File: config.mk
export PLATFORM = ihp-sg13g2
export DESIGN_NAME = rv_execute_flat
export DESIGN_NICKNAME = d
export VERILOG_FILES = /design/src/rtl/rv_execute_if.sv /design/src/rtl/rv_execute.sv /design/src/flat_wrapper.sv
export SDC_FILE = /design/constraint.sdc
export NUM_CORES = 2
export LEC_CHECK = 0
export ABC_CLOCK_PERIOD_IN_PS = 5400
export BUFFER_PORTS_ARGS = -buffer_cell sg13g2_buf_2
export CAP_MARGIN = 20
export CORE_MARGIN = 30
export CORE_UTILIZATION = 35
export CTS_CLUSTER_SIZE = 5
export DETAILED_ROUTE_END_ITERATION = 10
export SKIP_LAST_GASP = 1
export SLEW_MARGIN = 25
export SYNTH_ARGS = -nofsm -noshare
export SYNTH_HDL_FRONTEND = slang
export SYNTH_SLANG_ARGS = --single-unit
export TNS_END_PERCENT = 100
File: constraint.sdc
create_clock -name clk -period 5.4 [get_ports clk]
set_input_delay 1.08 -clock clk [delete_from_list [all_inputs] [get_ports clk]]
set_output_delay 1.08 -clock clk [all_outputs]
set_load 0.005 [all_outputs]
File: src/rtl/rv_execute_if.sv
// Decode/control <-> execute stage bundle: Q102H operands and control in, branch redirect,
// MDU stall and Q103H pipeline registers out.
interface rv_execute_if;
  logic        valid_Q102H;
  logic        flush_Q102H;
  logic        ready_Q103H;
  logic [31:0] pc_Q102H;
  logic [31:0] imm_Q102H;
  logic [31:0] reg_data1_Q102H;
  logic [31:0] reg_data2_Q102H;
  logic [4:0]  alu_op_Q102H;
  logic        sel_src1_pc_Q102H;
  logic        sel_src2_imm_Q102H;
  logic [2:0]  br_type_Q102H;

  logic        stall_Q102H;
  logic        br_taken_Q102H;
  logic [31:0] br_target_Q102H;
  logic [31:0] alu_out_Q103H;
  logic [31:0] store_data_Q103H;
  logic [31:0] pc_Q103H;
  logic        valid_Q103H;

  modport master (
    output valid_Q102H, flush_Q102H, ready_Q103H, pc_Q102H, imm_Q102H,
           reg_data1_Q102H, reg_data2_Q102H, alu_op_Q102H, sel_src1_pc_Q102H,
           sel_src2_imm_Q102H, br_type_Q102H,
    input  stall_Q102H, br_taken_Q102H, br_target_Q102H, alu_out_Q103H,
           store_data_Q103H, pc_Q103H, valid_Q103H
  );

  modport slave (
    input  valid_Q102H, flush_Q102H, ready_Q103H, pc_Q102H, imm_Q102H,
           reg_data1_Q102H, reg_data2_Q102H, alu_op_Q102H, sel_src1_pc_Q102H,
           sel_src2_imm_Q102H, br_type_Q102H,
    output stall_Q102H, br_taken_Q102H, br_target_Q102H, alu_out_Q103H,
           store_data_Q103H, pc_Q103H, valid_Q103H
  );
endinterface

File: src/rtl/rv_execute.sv
// RV32IM execute stage: single-cycle ALU, branch resolution and an iterative radix-2
// multiply/divide unit that stalls Q102H while it runs; results register into Q103H.
module rv_execute #(
  parameter int unsigned MDU_ITER = 32
) (
  input  logic        clk,
  input  logic        rst_n,
  rv_execute_if.slave ex
);

  localparam int unsigned CntW = $clog2(MDU_ITER) + 1;

  localparam logic [4:0] OpAdd    = 5'd0;
  localparam logic [4:0] OpSub    = 5'd1;
  localparam logic [4:0] OpSll    = 5'd2;
  localparam logic [4:0] OpSlt    = 5'd3;
  localparam logic [4:0] OpSltu   = 5'd4;
  localparam logic [4:0] OpXor    = 5'd5;
  localparam logic [4:0] OpSrl    = 5'd6;
  localparam logic [4:0] OpSra    = 5'd7;
  localparam logic [4:0] OpOr     = 5'd8;
  localparam logic [4:0] OpAnd    = 5'd9;
  localparam logic [4:0] OpPassB  = 5'd10;
  localparam logic [4:0] OpMul    = 5'd11;
  localparam logic [4:0] OpMulh   = 5'd12;
  localparam logic [4:0] OpMulhsu = 5'd13;
  localparam logic [4:0] OpMulhu  = 5'd14;
  localparam logic [4:0] OpDiv    = 5'd15;
  localparam logic [4:0] OpDivu   = 5'd16;
  localparam logic [4:0] OpRem    = 5'd17;
  localparam logic [4:0] OpRemu   = 5'd18;

  typedef enum logic [1:0] {StIdle, StCalc, StDone} mdu_state_e;

  mdu_state_e      state_q, state_d;
  logic [CntW-1:0] cnt_q, cnt_d;
  logic [63:0]     p_q, p_d;      // {remainder, quotient} or {product hi, multiplier}
  logic [31:0]     d_q, d_d;      // multiplicand or divisor magnitude
  logic [4:0]      op_q, op_d;
  logic            sa_q, sa_d, sb_q, sb_d, div0_q, div0_d;

  logic [31:0] alu_out_q, store_data_q, pc_out_q;
  logic        valid_out_q;

  logic [31:0] op_a, op_b, alu_res, mdu_res, res_sel;
  logic [4:0]  shamt;
  logic        cond, jump, is_mdu, mdu_req, stall, load;
  logic        a_signed, b_signed, sa, sb;
  logic [31:0] abs_a, abs_b;

  assign op_a  = ex.sel_src1_pc_Q102H  ? ex.pc_Q102H  : ex.reg_data1_Q102H;
  assign op_b  = ex.sel_src2_imm_Q102H ? ex.imm_Q102H : ex.reg_data2_Q102H;
  assign shamt = op_b[4:0];

  always_comb begin
    alu_res = 32'd0;
    case (ex.alu_op_Q102H)
      OpAdd:   alu_res = op_a + op_b;
      OpSub:   alu_res = op_a - op_b;
      OpSll:   alu_res = op_a << shamt;
      OpSlt:   alu_res = {31'd0, $signed(op_a) < $signed(op_b)};
      OpSltu:  alu_res = {31'd0, op_a < op_b};
      OpXor:   alu_res = op_a ^ op_b;
      OpSrl:   alu_res = op_a >> shamt;
      OpSra:   alu_res = $signed(op_a) >>> shamt;
      OpOr:    alu_res = op_a | op_b;
      OpAnd:   alu_res = op_a & op_b;
      OpPassB: alu_res = op_b;
      default: alu_res = 32'd0;
    endcase
  end

  // Branch compare always uses the register operands, independent of the ALU muxes.
  always_comb begin
    cond = 1'b0;
    case (ex.br_type_Q102H)
      3'd1:    cond = ex.reg_data1_Q102H == ex.reg_data2_Q102H;
      3'd2:    cond = ex.reg_data1_Q102H != ex.reg_data2_Q102H;
      3'd3:    cond = $signed(ex.reg_data1_Q102H) <  $signed(ex.reg_data2_Q102H);
      3'd4:    cond = $signed(ex.reg_data1_Q102H) >= $signed(ex.reg_data2_Q102H);
      3'd5:    cond = ex.reg_data1_Q102H <  ex.reg_data2_Q102H;
      3'd6:    cond = ex.reg_data1_Q102H >= ex.reg_data2_Q102H;
      3'd7:    cond = 1'b1;
      default: cond = 1'b0;
    endcase
  end

  assign jump = ex.br_type_Q102H == 3'd7;
  assign ex.br_taken_Q102H  = ex.valid_Q102H & ~ex.flush_Q102H & cond;
  assign ex.br_target_Q102H = (jump & ~ex.sel_src1_pc_Q102H) ?
                              ((ex.reg_data1_Q102H + ex.imm_Q102H) & ~32'd1) :
                              (ex.pc_Q102H + ex.imm_Q102H);

  assign is_mdu  = (ex.alu_op_Q102H >= OpMul) && (ex.alu_op_Q102H <= OpRemu);
  assign mdu_req = ex.valid_Q102H & ~ex.flush_Q102H & is_mdu;

  // Signed-magnitude operands; MUL low word is sign-agnostic so it runs unsigned.
  assign a_signed = (ex.alu_op_Q102H == OpMulh) || (ex.alu_op_Q102H == OpMulhsu) ||
                    (ex.alu_op_Q102H == OpDiv)  || (ex.alu_op_Q102H == OpRem);
  assign b_signed = (ex.alu_op_Q102H == OpMulh) || (ex.alu_op_Q102H == OpDiv) ||
                    (ex.alu_op_Q102H == OpRem);
  assign sa    = a_signed & op_a[31];
  assign sb    = b_signed & op_b[31];
  assign abs_a = sa ? (32'd0 - op_a) : op_a;
  assign abs_b = sb ? (32'd0 - op_b) : op_b;

  logic [32:0] sum33, r33, diff33;
  logic [63:0] mul_step, div_step;
  logic        op_div_q;

  assign op_div_q = op_q >= OpDiv;
  assign sum33    = {1'b0, p_q[63:32]} + (p_q[0] ? {1'b0, d_q} : 33'd0);
  assign mul_step = {sum33, p_q[31:1]};
  assign r33      = {p_q[63:32], p_q[31]};
  assign diff33   = r33 - {1'b0, d_q};
  assign div_step = diff33[32] ? {r33[31:0], p_q[30:0], 1'b0} :
                                 {diff33[31:0], p_q[30:0], 1'b1};

  always_comb begin
    state_d = state_q;
    cnt_d   = cnt_q;
    p_d     = p_q;
    d_d     = d_q;
    op_d    = op_q;
    sa_d    = sa_q;
    sb_d    = sb_q;
    div0_d  = div0_q;
    stall   = 1'b0;
    case (state_q)
      StIdle: begin
        if (mdu_req) begin
          stall   = 1'b1;
          p_d     = {32'd0, abs_a};
          d_d     = abs_b;
          op_d    = ex.alu_op_Q102H;
          sa_d    = sa;
          sb_d    = sb;
          div0_d  = op_b == 32'd0;
          cnt_d   = '0;
          state_d = StCalc;
        end
      end
      StCalc: begin
        stall = 1'b1;
        p_d   = op_div_q ? div_step : mul_step;
        cnt_d = cnt_q + CntW'(1);
        if (cnt_q == CntW'(MDU_ITER - 1)) state_d = StDone;
      end
      StDone: begin
        if (ex.ready_Q103H) state_d = StIdle;
      end
      default: state_d = StIdle;
    endcase
    if (ex.flush_Q102H) state_d = StIdle;
  end

  logic [63:0] prod;
  logic [31:0] quo, rem;

  assign prod = (sa_q ^ sb_q) ? (64'd0 - p_q) : p_q;
  assign quo  = div0_q ? 32'hFFFF_FFFF : ((sa_q ^ sb_q) ? (32'd0 - p_q[31:0]) : p_q[31:0]);
  assign rem  = sa_q ? (32'd0 - p_q[63:32]) : p_q[63:32];

  always_comb begin
    mdu_res = 32'd0;
    case (op_q)
      OpMul:                       mdu_res = prod[31:0];
      OpMulh, OpMulhsu, OpMulhu:   mdu_res = prod[63:32];
      OpDiv, OpDivu:               mdu_res = quo;
      OpRem, OpRemu:               mdu_res = rem;
      default:                     mdu_res = 32'd0;
    endcase
  end

  assign res_sel = (state_q == StDone) ? mdu_res :
                   jump                ? (ex.pc_Q102H + 32'd4) : alu_res;
  assign load    = ex.ready_Q103H & ~stall;

  always_ff @(posedge clk or negedge rst_n) begin
    if (!rst_n) begin
      state_q <= StIdle;
      cnt_q   <= '0;
      p_q     <= 64'd0;
      d_q     <= 32'd0;
      op_q    <= 5'd0;
      sa_q    <= 1'b0;
      sb_q    <= 1'b0;
      div0_q  <= 1'b0;
    end else begin
      state_q <= state_d;
      cnt_q   <= cnt_d;
      p_q     <= p_d;
      d_q     <= d_d;
      op_q    <= op_d;
      sa_q    <= sa_d;
      sb_q    <= sb_d;
      div0_q  <= div0_d;
    end
  end

  always_ff @(posedge clk or negedge rst_n) begin
    if (!rst_n) begin
      alu_out_q    <= 32'd0;
      store_data_q <= 32'd0;
      pc_out_q     <= 32'd0;
      valid_out_q  <= 1'b0;
    end else if (load) begin
      alu_out_q    <= res_sel;
      store_data_q <= ex.reg_data2_Q102H;
      pc_out_q     <= ex.pc_Q102H;
      valid_out_q  <= ex.valid_Q102H & ~ex.flush_Q102H;
    end
  end

  assign ex.stall_Q102H      = stall;
  assign ex.alu_out_Q103H    = alu_out_q;
  assign ex.store_data_Q103H = store_data_q;
  assign ex.pc_Q103H         = pc_out_q;
  assign ex.valid_Q103H      = valid_out_q;

endmodule

File: src/flat_wrapper.sv
// flat-port wrapper written by rule: the top's interface ports become plain ports
module rv_execute_flat 
#(
  parameter int unsigned MDU_ITER = 32
)
  (clk, rst_n, ex_valid_Q102H, ex_flush_Q102H, ex_ready_Q103H, ex_pc_Q102H, ex_imm_Q102H, ex_reg_data1_Q102H, ex_reg_data2_Q102H, ex_alu_op_Q102H, ex_sel_src1_pc_Q102H, ex_sel_src2_imm_Q102H, ex_br_type_Q102H, ex_stall_Q102H, ex_br_taken_Q102H, ex_br_target_Q102H, ex_alu_out_Q103H, ex_store_data_Q103H, ex_pc_Q103H, ex_valid_Q103H);
  rv_execute_if ex_i ();
  input  logic clk;
  input  logic rst_n;
  input wire logic [$bits(ex_i.valid_Q102H)-1:0] ex_valid_Q102H;
  input wire logic [$bits(ex_i.flush_Q102H)-1:0] ex_flush_Q102H;
  input wire logic [$bits(ex_i.ready_Q103H)-1:0] ex_ready_Q103H;
  input wire logic [$bits(ex_i.pc_Q102H)-1:0] ex_pc_Q102H;
  input wire logic [$bits(ex_i.imm_Q102H)-1:0] ex_imm_Q102H;
  input wire logic [$bits(ex_i.reg_data1_Q102H)-1:0] ex_reg_data1_Q102H;
  input wire logic [$bits(ex_i.reg_data2_Q102H)-1:0] ex_reg_data2_Q102H;
  input wire logic [$bits(ex_i.alu_op_Q102H)-1:0] ex_alu_op_Q102H;
  input wire logic [$bits(ex_i.sel_src1_pc_Q102H)-1:0] ex_sel_src1_pc_Q102H;
  input wire logic [$bits(ex_i.sel_src2_imm_Q102H)-1:0] ex_sel_src2_imm_Q102H;
  input wire logic [$bits(ex_i.br_type_Q102H)-1:0] ex_br_type_Q102H;
  output wire logic [$bits(ex_i.stall_Q102H)-1:0] ex_stall_Q102H;
  output wire logic [$bits(ex_i.br_taken_Q102H)-1:0] ex_br_taken_Q102H;
  output wire logic [$bits(ex_i.br_target_Q102H)-1:0] ex_br_target_Q102H;
  output wire logic [$bits(ex_i.alu_out_Q103H)-1:0] ex_alu_out_Q103H;
  output wire logic [$bits(ex_i.store_data_Q103H)-1:0] ex_store_data_Q103H;
  output wire logic [$bits(ex_i.pc_Q103H)-1:0] ex_pc_Q103H;
  output wire logic [$bits(ex_i.valid_Q103H)-1:0] ex_valid_Q103H;
  assign ex_i.valid_Q102H = ex_valid_Q102H;
  assign ex_i.flush_Q102H = ex_flush_Q102H;
  assign ex_i.ready_Q103H = ex_ready_Q103H;
  assign ex_i.pc_Q102H = ex_pc_Q102H;
  assign ex_i.imm_Q102H = ex_imm_Q102H;
  assign ex_i.reg_data1_Q102H = ex_reg_data1_Q102H;
  assign ex_i.reg_data2_Q102H = ex_reg_data2_Q102H;
  assign ex_i.alu_op_Q102H = ex_alu_op_Q102H;
  assign ex_i.sel_src1_pc_Q102H = ex_sel_src1_pc_Q102H;
  assign ex_i.sel_src2_imm_Q102H = ex_sel_src2_imm_Q102H;
  assign ex_i.br_type_Q102H = ex_br_type_Q102H;
  assign ex_stall_Q102H = ex_i.stall_Q102H;
  assign ex_br_taken_Q102H = ex_i.br_taken_Q102H;
  assign ex_br_target_Q102H = ex_i.br_target_Q102H;
  assign ex_alu_out_Q103H = ex_i.alu_out_Q103H;
  assign ex_store_data_Q103H = ex_i.store_data_Q103H;
  assign ex_pc_Q103H = ex_i.pc_Q103H;
  assign ex_valid_Q103H = ex_i.valid_Q103H;
  rv_execute #(.MDU_ITER(MDU_ITER)) u_core (.clk(clk), .rst_n(rst_n), .ex(ex_i));
endmodule
==> flow_summary.yaml <==
outcome:
  status: "complete, no violations"
grt:
  grt_pass1_wl_mm: 253.3
  antenna_found_initial: 1
  grt_pass1_vias: 33070
  grt_max_degree: 9
  grt.total_usage_pct: 10.26
  grt_overflow: 0
drt:
  post-route-drc-count: 0
  dr.pass1.iters: 5
  ant_nets: 0
  vias: 35640
  wire_per_inst_um: 35.26
  wirelength_mm: 177.0
  drt-vias-per-instance: 7.099
  first_iter_violations: 2935
floorplanning:
  die_w_um: 461.4
  fp.coreArea_sq_um: 160600
  ios: 274
  fp.dieH_um: 461.4
  tapCellCount: 0
  num_rows: 106
  die_area_sq_um: 212900
  initial_core_util_pct: 35.11
logic_synthesis:
  yosysUniqueCellTypes: 39
  syn_area_sq_um: 56390
  syn_inst: 4843
  avgSynthCellArea_sq_um: 11.64
  ys_top_cells_by_area: "dfrbpq_1, xnor2_1, o21ai_1"
  yosys_warnings: 1
  syn-num-nets: 4986
  synth_top_area_share_pct: 18.16
  yosysTopAreaCell: "dfrbpq_1"
  ys_seq_area_share_pct: 18.16
  ys_ff_latch: 209
timing:
  max_freq_ghz: 0.1868
  fin_worst_skew_ns: 0.02629
  post-route-period-util_pct: 99.15
  layout_setup_ws_ns: 0.04576
  rsz0062_at_grt: "true"
  worst_pin_slew_ns: 0.6783
  maxSlewViolCount: 0
  slew_headroom_pct: 72.95
  min_period_ns: 5.354
  drv_fanout: 0
  hold_violations: 0
  hold_ws_ns: 0.2777
  setup_viol: 0
worst_setup_path:
  critPathLaunchType: "primary input"
  reg2reg_depth: 22
  cp_data_required_time_ns: 4.32
  end_kind: "output port"
  max_stage_delay_ns: 0.19
  arrival_ns: 4.27
  cpLargestDelayFamily: "simple AND/OR/NAND/NOR gates"
  cp_max_fo: 4
  worst-path-buf-inv: 6
  path_depth: 27
  slowest_stage: "nor4_2"
  timing_worst_setup_path_type: "primary input to output port"
pwr:
  power.leakage_uw: 6.582
  power_density_nw_per_um2: 154.4
  ir_drop_mv: 4.464
clock_tree:
  cts_buffer_depth: 3
  cts.clk_slew.worst_paths_ns: 0.02
  cts_sinks: 209
  htree_levels: 3
  root_buffer: "buf_16"
  clk_latency_ns: 0.30
  cts_tree: "built"
  cts_made_buffers: 51
final_layout:
  drive_gt1_share_pct: 8.227
  finalNetCount: 5158
  n_antenna_cell: 0
  syn_to_final_growth_pct: 5.126
  fin_area_sq_um: 59280
hold_path:
  hold_path.class: "register to register"
  hold_depth: 2
placement:
  place.gp.congestion: 0.6202
  pre_cts_ws_ns: -0.04540
  io_buffers: 273
  dp_hpwl_mm: 148.5
  placed_area_sq_um: 56220
job:
  maxCapViolCount: 0
Yosys cell counts, drive strengths merged:
master  count
o21ai     572
a21o      117
a221oi    115
a21oi     501
nand4      43
mux4        3
nor2b     109
nor4       50
xor2       90
nor2      480
nand3b     12
a22oi     120
dfrbpq    209
nand2b    113
nand2     511
and3       22
inv       142
or4         7
and4        8
nor3      112
xnor2     375
nand3     121
or3        13
buf       689
and2       74
mux2      192
or2        43
per-layer routing:
| layer | up-vias | share of wire, % | wire, um | GRT usage (%) |
|---|---|---|---|---|
| Metal5 | - | 1.3 | 2366 | 0.3637 |
| Metal4 | 101 | 8.0 | 14110 | 0.4615 |
| Metal3 | 1916 | 45 | 79140 | 16.78 |
| Metal2 | 16780 | 46 | 81380 | 24.11 |
| Metal1 | 16840 | - | - | - |
cells by family after synthesis:
family                    Yosys count  synth area share, %
and+or+nand+nor                  1718                25.65
AOI/OAI and AO/OA                1425                25.20
buffers and inverters             831                12.64
xor gates and xnor gates          465                11.97
DFF                               209                18.16
muxes                             195                6.381
final cells by class:
cell class              count  area [sq um]
clock inverters             1         5.443
repair buffers            808          6494
clock buffers              57          2586
multi-input cells        3803         39170
fillers                 10650        101300
inverters                 142         778.4
flip-flops and latches    209         10240
worst paths after layout:
kind / start / end / slack, ns
max: ex_imm_Q102H[6] / ex_br_target_Q102H[31] / 0.05
min: u_core.ex.alu_out_Q103H[4]$_DFFE_PN0P_ / u_core.ex.alu_out_Q103H[4]$_DFFE_PN0P_ / 0.28
max reg2reg: u_core.p_q[31]$_DFFE_PN0P_ / u_core.p_q[34]$_DFFE_PN0P_ / 0.86
min reg2reg: u_core.ex.alu_out_Q103H[4]$_DFFE_PN0P_ / u_core.ex.alu_out_Q103H[4]$_DFFE_PN0P_ / 0.28
max in group asynchronous: rst_n / u_core.ex.store_data_Q103H[27]$_DFFE_PN0P_ / 3.03
min in group asynchronous: rst_n / u_core.d_q[6]$_DFFE_PN0P_ / 1.12
state kept, by name (all words and copies together), names as in the netlist:
signal / cells
u_core.p_q: 64
u_core.div0_q: 1
u_core.ex.valid_Q103H: 1
u_core.sa_q: 1
u_core.ex.alu_out_Q103H: 32
u_core.d_q: 32
u_core.ex.pc_Q103H: 32
u_core.state_q: 2
u_core.cnt_q: 6
u_core.ex.store_data_Q103H: 32
u_core.op_q: 5
u_core.sb_q: 1
layout by cell type (no fill, tap or decap), types with 108 or more instances in the layout:
cell type,count
a21o_1,116
a21oi_1,493
a221oi_1,115
a22oi_1,120
buf_1,516
buf_2,286
dfrbpq_1,209
inv_1,140
mux2_1,192
nand2_1,510
nand2b_1,108
nand3_1,121
nor2_1,469
nor2b_1,109
o21ai_1,572
xnor2_1,375
report_power, final:
part	switching (uW)	internal (uW)
Sequential	332	2570
Clock	652	1530
Combinational	2470	1590
Total	3460	5690
timing repair:
item | CTS | global route
gates cloned | 0 | 0
hold buffers | 0 | 0
hold endpoints to repair | 0 | 0
pin swaps | 6 | 45
setup endpoints to repair | 2 | 5
setup buffers | 5 | 23
gates resized for setup | 2 | 32
worst reg2reg max path: stages (launching register included):
cell      delay (ns)
dfrbpq_1        0.30
nand2b_1        0.16
a221oi_1        0.13
o21ai_1         0.15
a221oi_1        0.15
nor3_1          0.26
nor4_1          0.13
nor3_2          0.23
a21oi_2         0.15
nor4_2          0.19
nor4_1          0.09
o21ai_1         0.29
a22oi_1         0.17
nor3_2          0.20
o21ai_1         0.17
o21ai_1         0.12
nand2_1         0.11
a21o_1          0.18
xor2_1          0.53
buf_1           0.32
nor2_1          0.09
xnor2_1         0.10
o21ai_1         0.13
per-stage QoR:
step,TNS (ns),cells,utilization [%],power (uW)
6_report,0,5020,36.91,9154
2_1_floorplan,0,4843,-,5977
3_3_place_gp,-0.002248,4935,35.01,6795
3_5_place_dp,-0.08627,4935,35.01,6848
4_1_cts,-0.0001745,4998,36.66,9043
5_1_grt,-0.5028,5020,36.91,9612
(Power assumes the default switching activity.)
